[config.mk]
export PLATFORM = asap7
export DESIGN_NAME = mem_arbiter
export DESIGN_NICKNAME = d
export VERILOG_FILES = /design/src/rtl/mem_arb_pkg.sv /design/src/rtl/rr_arbiter2.sv /design/src/rtl/mem_arbiter.sv
export SDC_FILE = /design/constraint.sdc
export NUM_CORES = 1
export LEC_CHECK = 0
export ABC_CLOCK_PERIOD_IN_PS = 300
export BUFFER_PORTS_ARGS = -buffer_cell BUFx4_ASAP7_75t_R
export CAP_MARGIN = 20
export CORE_AREA = 1 1 15.5 14.2
export CORNER = TC
export DETAILED_ROUTE_END_ITERATION = 8
export DIE_AREA = 0 0 16.5 15.2
export PLACE_DENSITY_LB_ADDON = 0.12
export SETUP_SLACK_MARGIN = 2.0
export SYNTH_ARGS = -nofsm -noshare
export SYNTH_HDL_FRONTEND = slang
export SYNTH_HIERARCHICAL = 1
export SYNTH_MINIMUM_KEEP_SIZE = 0
export SYNTH_SLANG_ARGS = --single-unit
[constraint.sdc]
# times in ps, capacitances in fF
create_clock -name Clock -period 300 [get_ports Clock]
set_input_delay 15 -clock Clock [delete_from_list [all_inputs] [get_ports Clock]]
set_output_delay 15 -clock Clock [all_outputs]
set_load 1 [all_outputs]
[src/rtl/mem_arb_pkg.sv]
// Shared types and default widths for the fetch/data RAM arbiter.
package mem_arb_pkg;

    localparam int DEFAULT_ADDR_W = 9;
    localparam int DEFAULT_DATA_W = 32;

    typedef enum logic [1:0] {
        IDLE,
        ISSUE,
        WAIT,
        RESP
    } state_e;

    typedef enum logic {
        PORT_IF,
        PORT_D
    } port_e;

endpackage

[src/rtl/rr_arbiter2.sv]
// Two-way round-robin arbiter; on a tie, grants the port opposite to the last grant.
module rr_arbiter2 import mem_arb_pkg::*; #(
    parameter bit RESET_PRIO = 1'b0
) (
    input  logic       Clock,
    input  logic       Reset,
    input  logic [1:0] req,
    input  logic       update,
    output logic [1:0] grant
);

    port_e last_grant_q, last_grant_d;

    always_comb begin
        grant        = req;
        last_grant_d = last_grant_q;
        if (req == 2'b11) begin
            grant = (last_grant_q == PORT_IF) ? 2'b10 : 2'b01;
        end
        if (update && (req != 2'b00)) begin
            last_grant_d = grant[1] ? PORT_D : PORT_IF;
        end
    end

    // Reset to the loser so that RESET_PRIO wins the first tie.
    always_ff @(posedge Clock) begin
        if (Reset) begin
            last_grant_q <= RESET_PRIO ? PORT_IF : PORT_D;
        end else begin
            last_grant_q <= last_grant_d;
        end
    end

endmodule

[src/rtl/mem_arbiter.sv]
// Shares one single-ported registered-output RAM between instruction fetch and load/store.
module mem_arbiter import mem_arb_pkg::*; #(
    parameter int ADDR_W     = DEFAULT_ADDR_W,
    parameter int DATA_W     = DEFAULT_DATA_W,
    parameter bit RESET_PRIO = 1'b0
) (
    input  logic              Clock,
    input  logic              Reset,
    input  logic              if_req,
    input  logic [ADDR_W-1:0] if_addr,
    output logic              if_ack,
    output logic [DATA_W-1:0] if_rdata,
    input  logic              d_req,
    input  logic              d_we,
    input  logic [ADDR_W-1:0] d_addr,
    input  logic [DATA_W-1:0] d_wdata,
    output logic              d_ack,
    output logic [DATA_W-1:0] d_rdata,
    output logic              ram_Read,
    output logic              ram_Write,
    output logic [ADDR_W-1:0] ram_Address,
    output logic [DATA_W-1:0] ram_Mdatain,
    input  logic [DATA_W-1:0] ram_data_output,
    output logic              busy
);

    state_e            state_q, state_d;
    port_e             port_q, port_d;
    logic              we_q, we_d;
    logic [ADDR_W-1:0] addr_q, addr_d;
    logic [DATA_W-1:0] wdata_q, wdata_d;
    logic [DATA_W-1:0] if_rdata_q, if_rdata_d;
    logic [DATA_W-1:0] d_rdata_q, d_rdata_d;
    logic [1:0]        grant;
    logic              arb_update;

    rr_arbiter2 #(.RESET_PRIO(RESET_PRIO)) u_arb (
        .Clock  (Clock),
        .Reset  (Reset),
        .req    ({d_req, if_req}),
        .update (arb_update),
        .grant  (grant)
    );

    always_comb begin
        state_d    = state_q;
        port_d     = port_q;
        we_d       = we_q;
        addr_d     = addr_q;
        wdata_d    = wdata_q;
        if_rdata_d = if_rdata_q;
        d_rdata_d  = d_rdata_q;
        arb_update = 1'b0;
        case (state_q)
            IDLE: begin
                if (if_req || d_req) begin
                    arb_update = 1'b1;
                    state_d    = ISSUE;
                    if (grant[1]) begin
                        port_d  = PORT_D;
                        we_d    = d_we;
                        addr_d  = d_addr;
                        wdata_d = d_wdata;
                    end else begin
                        port_d = PORT_IF;
                        we_d   = 1'b0;
                        addr_d = if_addr;
                    end
                end
            end
            ISSUE: state_d = WAIT;
            WAIT: begin
                state_d = RESP;
                // RAM output is valid here, one edge after the strobe was sampled.
                if (!we_q) begin
                    if (port_q == PORT_IF) begin
                        if_rdata_d = ram_data_output;
                    end else begin
                        d_rdata_d = ram_data_output;
                    end
                end
            end
            RESP:    state_d = IDLE;
            default: state_d = IDLE;
        endcase
    end

    always_ff @(posedge Clock) begin
        if (Reset) begin
            state_q    <= IDLE;
            port_q     <= PORT_IF;
            we_q       <= 1'b0;
            addr_q     <= '0;
            wdata_q    <= '0;
            if_rdata_q <= '0;
            d_rdata_q  <= '0;
        end else begin
            state_q    <= state_d;
            port_q     <= port_d;
            we_q       <= we_d;
            addr_q     <= addr_d;
            wdata_q    <= wdata_d;
            if_rdata_q <= if_rdata_d;
            d_rdata_q  <= d_rdata_d;
        end
    end

    assign ram_Read    = (state_q == ISSUE) && !we_q;
    assign ram_Write   = (state_q == ISSUE) && we_q;
    assign ram_Address = addr_q;
    assign ram_Mdatain = wdata_q;
    assign if_ack      = (state_q == RESP) && (port_q == PORT_IF);
    assign d_ack       = (state_q == RESP) && (port_q == PORT_D);
    assign if_rdata    = if_rdata_q;
    assign d_rdata     = d_rdata_q;
    assign busy        = (state_q != IDLE);

endmodule
==> impl_metrics.json, run 1 <==
{
  "status": "finished clean",
  "worstSetupPathType": "reg -> reg",
  "layout_common_cells": "BUFx4, INVx1, DFFHQNx1, BUFx2, OA211x2",
  "mostFrequentLayoutCell": "BUFx4",
  "worst-path-max-fanout": 47,
  "m3_wirelength_um": 855,
  "drt-m2-wl_um": 739,
  "core_area_um2": 188,
  "drc": 0,
  "r2r_end": "ram_Mdatain[31]",
  "finalClockSkew_ps": 4.30,
  "setup_violations": 0,
  "r2r_cells": 6,
  "via_per_inst": 6.70,
  "clk-insertion-delay-late_ps": 67,
  "clock-sinks": 110,
  "seq_power_share": 0.481,
  "hold_viol": 0,
  "gr-total-overflow": 0,
  "min_period_ps": 286,
  "gp_congestion": 0.546,
  "hold_ws_ps": 5.92,
  "root_buffer": "BUFx4",
  "drtPass1Iterations": 4,
  "area_growth_pct": 38.2,
  "n_antenna_cell": 0,
  "cp-end-kind": "flip-flop",
  "critical_path.endpoint": "ram_Mdatain[31]",
  "nets": 908,
  "h-tree-depth": 3,
  "die_area_um2": 251,
  "yosysWarnings": 33,
  "initial_core_util": 0.392,
  "clk_path_buf_depth": 2,
  "grt_pass1_wl_um": 3010,
  "dr_total_vias": 6177,
  "crit_path_frequent_cell": "NAND2x2",
  "drive_above_1_share": 0.490,
  "worstSetupStartpointType": "flip-flop",
  "top_level_ports": 197,
  "rows": 48,
  "fmax_mhz": 3500,
  "p_clk_frac": 0.254,
  "syn-cell-area_um2": 73.5,
  "grt_max_degree": 68,
  "cp_cell_sequence": "BUFx3 > NAND2x2 > AO21x2 > INVx11 > NAND2x2 > OA211x2",
  "combPwrFrac": 0.265,
  "min_period_over_period": 0.952,
  "slew_headroom": 0.453,
  "leakagePower_nw": 99.5,
  "routedWlPerCell_um": 2.06,
  "synth_nets": 656,
  "die_x_um": 16.5,
  "grt.total_usage": 0.0927,
  "syn_avg_cell_area_um2": 0.129,
  "cts_tree": "done",
  "io_buffers": 196,
  "p_int_mw": 0.749,
  "cp_num_buf_inv": 2,
  "postRouteAntennaNets": 0,
  "crit_cells": 6,
  "critPathRequiredTime_ps": 355,
  "fp.dieH_um": 15.2,
  "cap_violations": 0,
  "worstHoldPathType": "in -> reg",
  "max-vdd-ir-drop_mv": 4.08,
  "slowest_delay_ps": 62,
  "grt_pass1_vias": 6145,
  "setup-tns-final_ps": 0,
  "worst-r2r-setup-slack_ps": 14,
  "r2r-start": "state_q[0]",
  "cp_top_family": "compound AO/OA/AOI/OAI gates",
  "power.density_nw_per_um2": 10300,
  "dr_wl_m4_um": 199,
  "routed_wirelength_um": 1900,
  "detail_route.iter0.violations": 110,
  "switchingPower_mw": 0.293,
  "cp.arrival_ps": 340,
  "drv_slew": 0,
  "cts_buffers": 9,
  "swShare": 0.281,
  "crit_start": "state_q[0]",
  "synthCells": 569,
  "hpwl_um": 1320,
  "worstMarginPinSlew_ps": 175,
  "rsz0062_at_grt": "false",
  "crit_path_top_delay_cell": "DFFHQNx1",
  "clkTransAtPathRegs_ps": 32
}
## tightest hold or removal path: stages
cell and delay (ps):
BUFx4 20, INVx1 7, AND5x1 19, AOI211x1 11
## what timing repair did
item                                    CTS  global route
gates resized for setup                   1             5
gates cloned                              0             0
setup buffers                             1             0
hold buffers                             85             0
endpoints found under the hold margin    44             0
endpoints found under the setup margin    3             3
## worst min-delay path by stage
| stage | start | endpoint | slack (ps) | depth (start not counted) |
|---|---|---|---|---|
| floorplan | Reset | u_arb/last_grant_q | 23 | 1 |
| detailed placement | ram_Address[3] | ram_Address[3] | 58 | 1 |
| CTS | ram_data_output[31] | d_rdata[31] | 3 | 3 |
| global placement | d_wdata[22] | ram_Mdatain[22] | 58 | 2 |
| global route | d_we | we_q | 0.6 | 4 |
| finish | ram_data_output[31] | if_rdata[31] | 6 | 4 |
## power groups by stage
stage               Combinational (mW)  Clock (mW)  Sequential (mW)
CTS                              0.276       0.270            0.501
detailed placement               0.253           0            0.521
finish                           0.276       0.265            0.501
global placement                 0.252           0            0.521
global route                     0.290       0.281            0.503
floorplan                        0.164           0            0.518
## layer usage
metal | vias to the layer above | share of wire | track usage
M7 | - | 0 | 0
M6 | 0 | 0 | 0
M5 | 0 | 0.055 | 0.0346
M4 | 117 | 0.10 | 0.0349
M3 | 418 | 0.45 | 0.175
M2 | 3176 | 0.39 | 0.211
M1 | 2466 | - | -
## registers in the layout (all words and copies together), names as in the netlist
signal              count
if_rdata               32
port_q                  1
ram_Address             9
d_rdata                32
ram_Mdatain            32
state_q                 2
we_q                    1
u_arb/last_grant_q      1
## cell type report
type                            instances  area (um2)
Multi-Input combinational cell        241        29.0
Timing Repair Buffer                  301        28.4
Tap cell                               96        2.80
Clock inverter                          4       0.612
Clock buffer                           12        1.63
Sequential cell                       110        32.1
Fill cell                             994        85.9
Inverter                              158        7.13
## stage by stage
| step | cells | total power, mW | worst slack (ps) | util | area, um2 |
|---|---|---|---|---|---|
| after floorplan | 569 | 0.682 | 69.7 | - | 73.5 |
| after global placement | 820 | 0.772 | 31.2 | 0.495 | 92.9 |
| after detailed placement | 820 | 0.774 | 26.8 | 0.495 | 92.9 |
| after CTS | 922 | 1.05 | 3.99 | 0.541 | 101 |
| after global routing | 922 | 1.07 | 5.07 | 0.542 | 102 |
| final | 922 | 1.04 | 14.3 | 0.542 | 102 |
Power figures use the tool's default switching activity.
==> run 2: changes to the inputs <==
--- a/config.mk
+++ b/config.mk
@@ -6,7 +6,7 @@
 export NUM_CORES = 1
 export LEC_CHECK = 0
 export ABC_CLOCK_PERIOD_IN_PS = 300
-export BUFFER_PORTS_ARGS = -buffer_cell BUFx4_ASAP7_75t_R
+export BUFFER_PORTS_ARGS = -buffer_cell BUFx2_ASAP7_75t_R
 export CAP_MARGIN = 20
 export CORE_AREA = 1 1 15.5 14.2
 export CORNER = TC
==> run 2 against run 1 <==
  * Maximum frequency decreased by 0.61%
  * Setup slack worse by 1.8 ps
  * Clock skew grew 2.3 ps
  * Wire length increased by 1.1%
  * Non-clock buffer count up 48
  * Sequential share of layout area is 0.74 points higher
  * Combinational power shrank 5%
  * Sequential power hardly changed
  * First-iteration DRC count shrank 22%
  * Global-route usage about the same
==> impl_metrics.json, run 2 (synthesis results as in run 1) <==
{
  "hold_viol": 0,
  "root_buffer": "BUFx4",
  "setup_violations": 0,
  "slew_headroom": 0.479,
  "hpwl_um": 1270,
  "routedWlPerCell_um": 1.98,
  "top_level_ports": 197,
  "mostFrequentLayoutCell": "BUFx2",
  "drive_above_1_share": 0.519,
  "slowest_delay_ps": 81,
  "cp.arrival_ps": 272,
  "postRouteAntennaNets": 0,
  "setup-tns-final_ps": 0,
  "worstMarginPinSlew_ps": 167,
  "leakagePower_nw": 89.0,
  "grt_pass1_vias": 6433,
  "crit_path_top_delay_cell": "DFFHQNx1",
  "cap_violations": 0,
  "dr_total_vias": 6473,
  "clk_path_buf_depth": 2,
  "finalClockSkew_ps": 6.60,
  "grt_max_degree": 68,
  "die_x_um": 16.5,
  "worst-path-max-fanout": 27,
  "cts_buffers": 9,
  "worstSetupStartpointType": "flip-flop",
  "min_period_ps": 287,
  "cp_cell_sequence": "INVx3 > BUFx6f > AND3x1 > BUFx2",
  "final_core_utilization": 0.530,
  "fillCellCount": 1008,
  "cp-end-kind": "output pin",
  "drc": 0,
  "fmax_mhz": 3480,
  "detail_route.iter0.violations": 86,
  "drv_slew": 0,
  "fp.dieH_um": 15.2,
  "critPathRequiredTime_ps": 285,
  "fin_ws_ps": 12.5,
  "h-tree-depth": 3,
  "n_antenna_cell": 0,
  "rsz0062_at_grt": "false",
  "via_per_inst": 6.67,
  "initial_core_util": 0.392,
  "die_area_um2": 251,
  "grt_pass1_wl_um": 3020,
  "layout_common_cells": "BUFx2, INVx1, DFFHQNx1, OA211x2, AOI211x1",
  "clk-insertion-delay-late_ps": 70,
  "area_growth_pct": 35.1,
  "nets": 956,
  "clock-sinks": 110,
  "routed_wirelength_um": 1920,
  "gp_congestion": 0.544,
  "gr-total-overflow": 0,
  "cts_tree": "done",
  "power.density_nw_per_um2": 10000,
  "worstHoldPathType": "in -> reg",
  "drtPass1Iterations": 4,
  "grt.total_usage": 0.0924,
  "status": "finished clean",
  "max-vdd-ir-drop_mv": 3.25,
  "core_area_um2": 188,
  "rows": 48,
  "io_buffers": 196,
  "worstSetupPathType": "reg -> out",
  "min_period_over_period": 0.958,
  "place_ws_ps": 19.6,
  "clkTransAtPathRegs_ps": 33
}
run 2: changes by cell type in the layout (fill, tap and decap cells not counted), sizes merged:
cell | previous run | this run
BUF | 313 | 358
CKINVDC | 1 | 2
INV | 161 | 163
run 2: final timing paths:
path,to,depth (start not counted),startpoint,slack [ps]
max,if_ack,4,state_q[0],13
min,if_rdata[26],4,ram_data_output[26],4
max reg2reg,ram_Mdatain[31],6,state_q[1],13
min reg2reg,if_rdata[18],1,if_rdata[18],58
run 2: final cells by class:
type / instances / area (um2) / share of cell area
flip-flops and latches: 110 / 32.1 / 0.323
multi-input cells: 241 / 29.0 / 0.292
repair buffers: 349 / 26.2 / 0.264
inverters: 158 / 7.13 / 0.0718
well taps: 96 / 2.80 / 0.0282
clock inverters: 7 / 1.17 / 0.0117
clock buffers: 9 / 0.919 / 0.00925
run 2: stage by stage:
step | instances | hold slack, ps | power, mW | instance area [um2]
floorplan | 569 | 22.9 | 0.682 | 73.5
global placement | 819 | 50.8 | 0.741 | 87.2
detailed placement | 819 | 50.8 | 0.743 | 87.2
CTS | 968 | 0.286 | 1.00 | 99.0
global route | 970 | 0.181 | 1.03 | 99.3
finish | 970 | 3.71 | 0.997 | 99.3
run 2: worst max-delay path, delay by kind of cell, from the launching register on:
kind | cells | cell delay (ps)
AND/OR/NAND/NOR | 1 | 30
buffers and inverters | 3 | 81
flip-flops | 1 | 81
run 2: power by group:
| part | internal (mW) | switching, mW |
|---|---|---|
| combinational | 0.133 | 0.127 |
| sequential | 0.484 | 0.0177 |
| clock | 0.0715 | 0.163 |
run 2: routing by layer:
layer	up-vias	global-route usage	routed length, um
M1	2562	-	-
M6	0	0	0
M5	0	0.0308	98
M7	-	0	0
M4	116	0.0411	205
M3	397	0.176	865
M2	3398	0.205	748
run 2: what timing repair did:
| action | CTS | global route |
|---|---|---|
| gates cloned | 0 | 1 |
| hold endpoints to repair | 98 | 0 |
| setup buffers | 1 | 1 |
| setup endpoints to repair | 1 | 1 |
| gates resized for setup | 3 | 2 |
| hold buffers | 132 | 0 |
==> run 3: changes to the inputs <==
--- a/config.mk
+++ b/config.mk
@@ -5,7 +5,7 @@
 export SDC_FILE = /design/constraint.sdc
 export NUM_CORES = 1
 export LEC_CHECK = 0
-export ABC_CLOCK_PERIOD_IN_PS = 300
+export ABC_CLOCK_PERIOD_IN_PS = 349
 export BUFFER_PORTS_ARGS = -buffer_cell BUFx2_ASAP7_75t_R
 export CAP_MARGIN = 20
 export CORE_AREA = 1 1 15.5 14.2
==> constraint.sdc (replaced) <==
# times in ps, capacitances in fF
create_clock -name Clock -period 349 [get_ports Clock]
set_input_delay 17.45 -clock Clock [delete_from_list [all_inputs] [get_ports Clock]]
set_output_delay 17.45 -clock Clock [all_outputs]
set_load 1 [all_outputs]
==> run 3 against run 2 <==
  * Wire length shrank 1.9%
  * Design area shrank 3.4%
  * Global-route usage shrank 0.084 points
  * Worst hold slack lost 1.2 ps
  * Register-to-register slack gained 5 ps
  * Die area is the same
  * Via count shrank 3.9%
  * Clock skew shrank 1.8 ps
  * Count of clock-buffer cells in the layout is the same
==> impl_metrics.json, run 3 (synthesis results as in run 1) <==
{
  "via_per_inst": 6.73,
  "drtPass1Iterations": 4,
  "core_area_um2": 188,
  "cp-end-kind": "output pin",
  "cts_tree": "done",
  "postRouteAntennaNets": 0,
  "setup_violations": 0,
  "gr-total-overflow": 0,
  "critPathRequiredTime_ps": 332,
  "placedCellCount": 813,
  "area_growth_pct": 30.5,
  "switchingPower_mw": 0.263,
  "hpwl_um": 1230,
  "seq_power_share": 0.511,
  "combPwrFrac": 0.246,
  "n_antenna_cell": 0,
  "rsz0062_at_grt": "false",
  "die_area_um2": 251,
  "grt_pass1_vias": 6164,
  "status": "finished clean",
  "grt.total_usage": 0.0916,
  "top_level_ports": 197,
  "drv_slew": 0,
  "worstSetupPathType": "reg -> out",
  "drive_above_1_share": 0.493,
  "max-vdd-ir-drop_mv": 3.33,
  "clk-insertion-delay-late_ps": 68,
  "worstMarginPinSlew_ps": 206,
  "clkTransAtPathRegs_ps": 35,
  "gp_congestion": 0.542,
  "fin_area_um2": 96.0,
  "layout_common_cells": "BUFx2, INVx1, DFFHQNx1, OA211x2, AOI211x1",
  "grt_max_degree": 68,
  "slew_headroom": 0.357,
  "nets": 911,
  "detail_route.iter0.violations": 177,
  "rows": 48,
  "worstHoldPathType": "in -> reg",
  "mostFrequentLayoutCell": "BUFx2",
  "p_clk_frac": 0.242,
  "initial_core_util": 0.392,
  "clock-sinks": 110,
  "min_period_ps": 333,
  "setup-tns-final_ps": 0,
  "min_period_over_period": 0.954,
  "io_buffers": 196,
  "worst-path-max-fanout": 38,
  "p_int_mw": 0.580,
  "h-tree-depth": 3,
  "cts_buffers": 9,
  "fmax_mhz": 3000,
  "swShare": 0.312,
  "worstSetupStartpointType": "flip-flop",
  "fillCellCount": 1013,
  "routed_wirelength_um": 1880,
  "fp.dieH_um": 15.2,
  "cap_violations": 0,
  "final_core_utilization": 0.512,
  "routedWlPerCell_um": 2.03,
  "leakagePower_nw": 84.1,
  "hold_viol": 0,
  "grt_pass1_wl_um": 2980,
  "finalClockSkew_ps": 4.76,
  "dr_total_vias": 6223,
  "fin_cells": 925,
  "drc": 0,
  "power.density_nw_per_um2": 8780,
  "root_buffer": "BUFx4",
  "placed_area_um2": 86.4,
  "die_x_um": 16.5,
  "clk_path_buf_depth": 2,
  "cp.arrival_ps": 315
}
==> run 3: worst paths after layout <==
kind	slack, ps	to	cells after the start	from
setup / recovery	16	if_ack	5	state_q[1]
hold / removal	2	if_rdata[10]	4	ram_data_output[10]
setup reg to reg	18	ram_Mdatain[27]	5	state_q[0]
hold reg to reg	58	ram_Address[3]	1	ram_Address[3]
==> run 3: cell type report <==
class	count	area, um2	area share
Multi-Input combinational cell	241	29.0	0.302
Clock inverter	7	1.62	0.0169
Clock buffer	9	0.919	0.00957
Sequential cell	110	32.1	0.334
Inverter	158	7.13	0.0743
Timing Repair Buffer	304	22.4	0.234
Tap cell	96	2.80	0.0292
==> run 3: repair_timing <==
action | CTS | global route
hold endpoints to repair | 46 | 9
setup endpoints to repair | 0 | 1
setup buffers | 0 | 0
hold buffers | 88 | 8
resized for setup | 0 | 3
==> run 3: metal layers <==
metal  routed length, um  track usage
M2                   742        0.210
M3                   833        0.172
M4                   202       0.0338
M5                   103       0.0335
M6                     0            0
M7                     0            0
==> run 3: metrics by stage <==
step	power (mW)	worst slack [ps]	hold WS, ps
after floorplan	0.586	119	25.3
after global placement	0.634	44.0	53.2
after detailed placement	0.635	39.9	53.5
after CTS	0.845	5.99	0.306
after global routing	0.871	2.60	0.0522
final	0.843	16.2	2.49
==> run 3: power by group through the flow <==
stage	registers, mW	logic (mW)	clock network, mW
5_1_grt	0.432	0.220	0.219
3_5_place_dp	0.448	0.187	0
3_3_place_gp	0.448	0.186	0
2_1_floorplan	0.446	0.141	0
4_1_cts	0.431	0.207	0.207
6_report	0.431	0.208	0.204
==> run 3: worst max-delay path: stages (launching register included) <==
cell      delay (ps)
DFFHQNx1          68
BUFx4f            45
INVx1             22
BUFx4             52
AND3x1            33
BUFx2             20
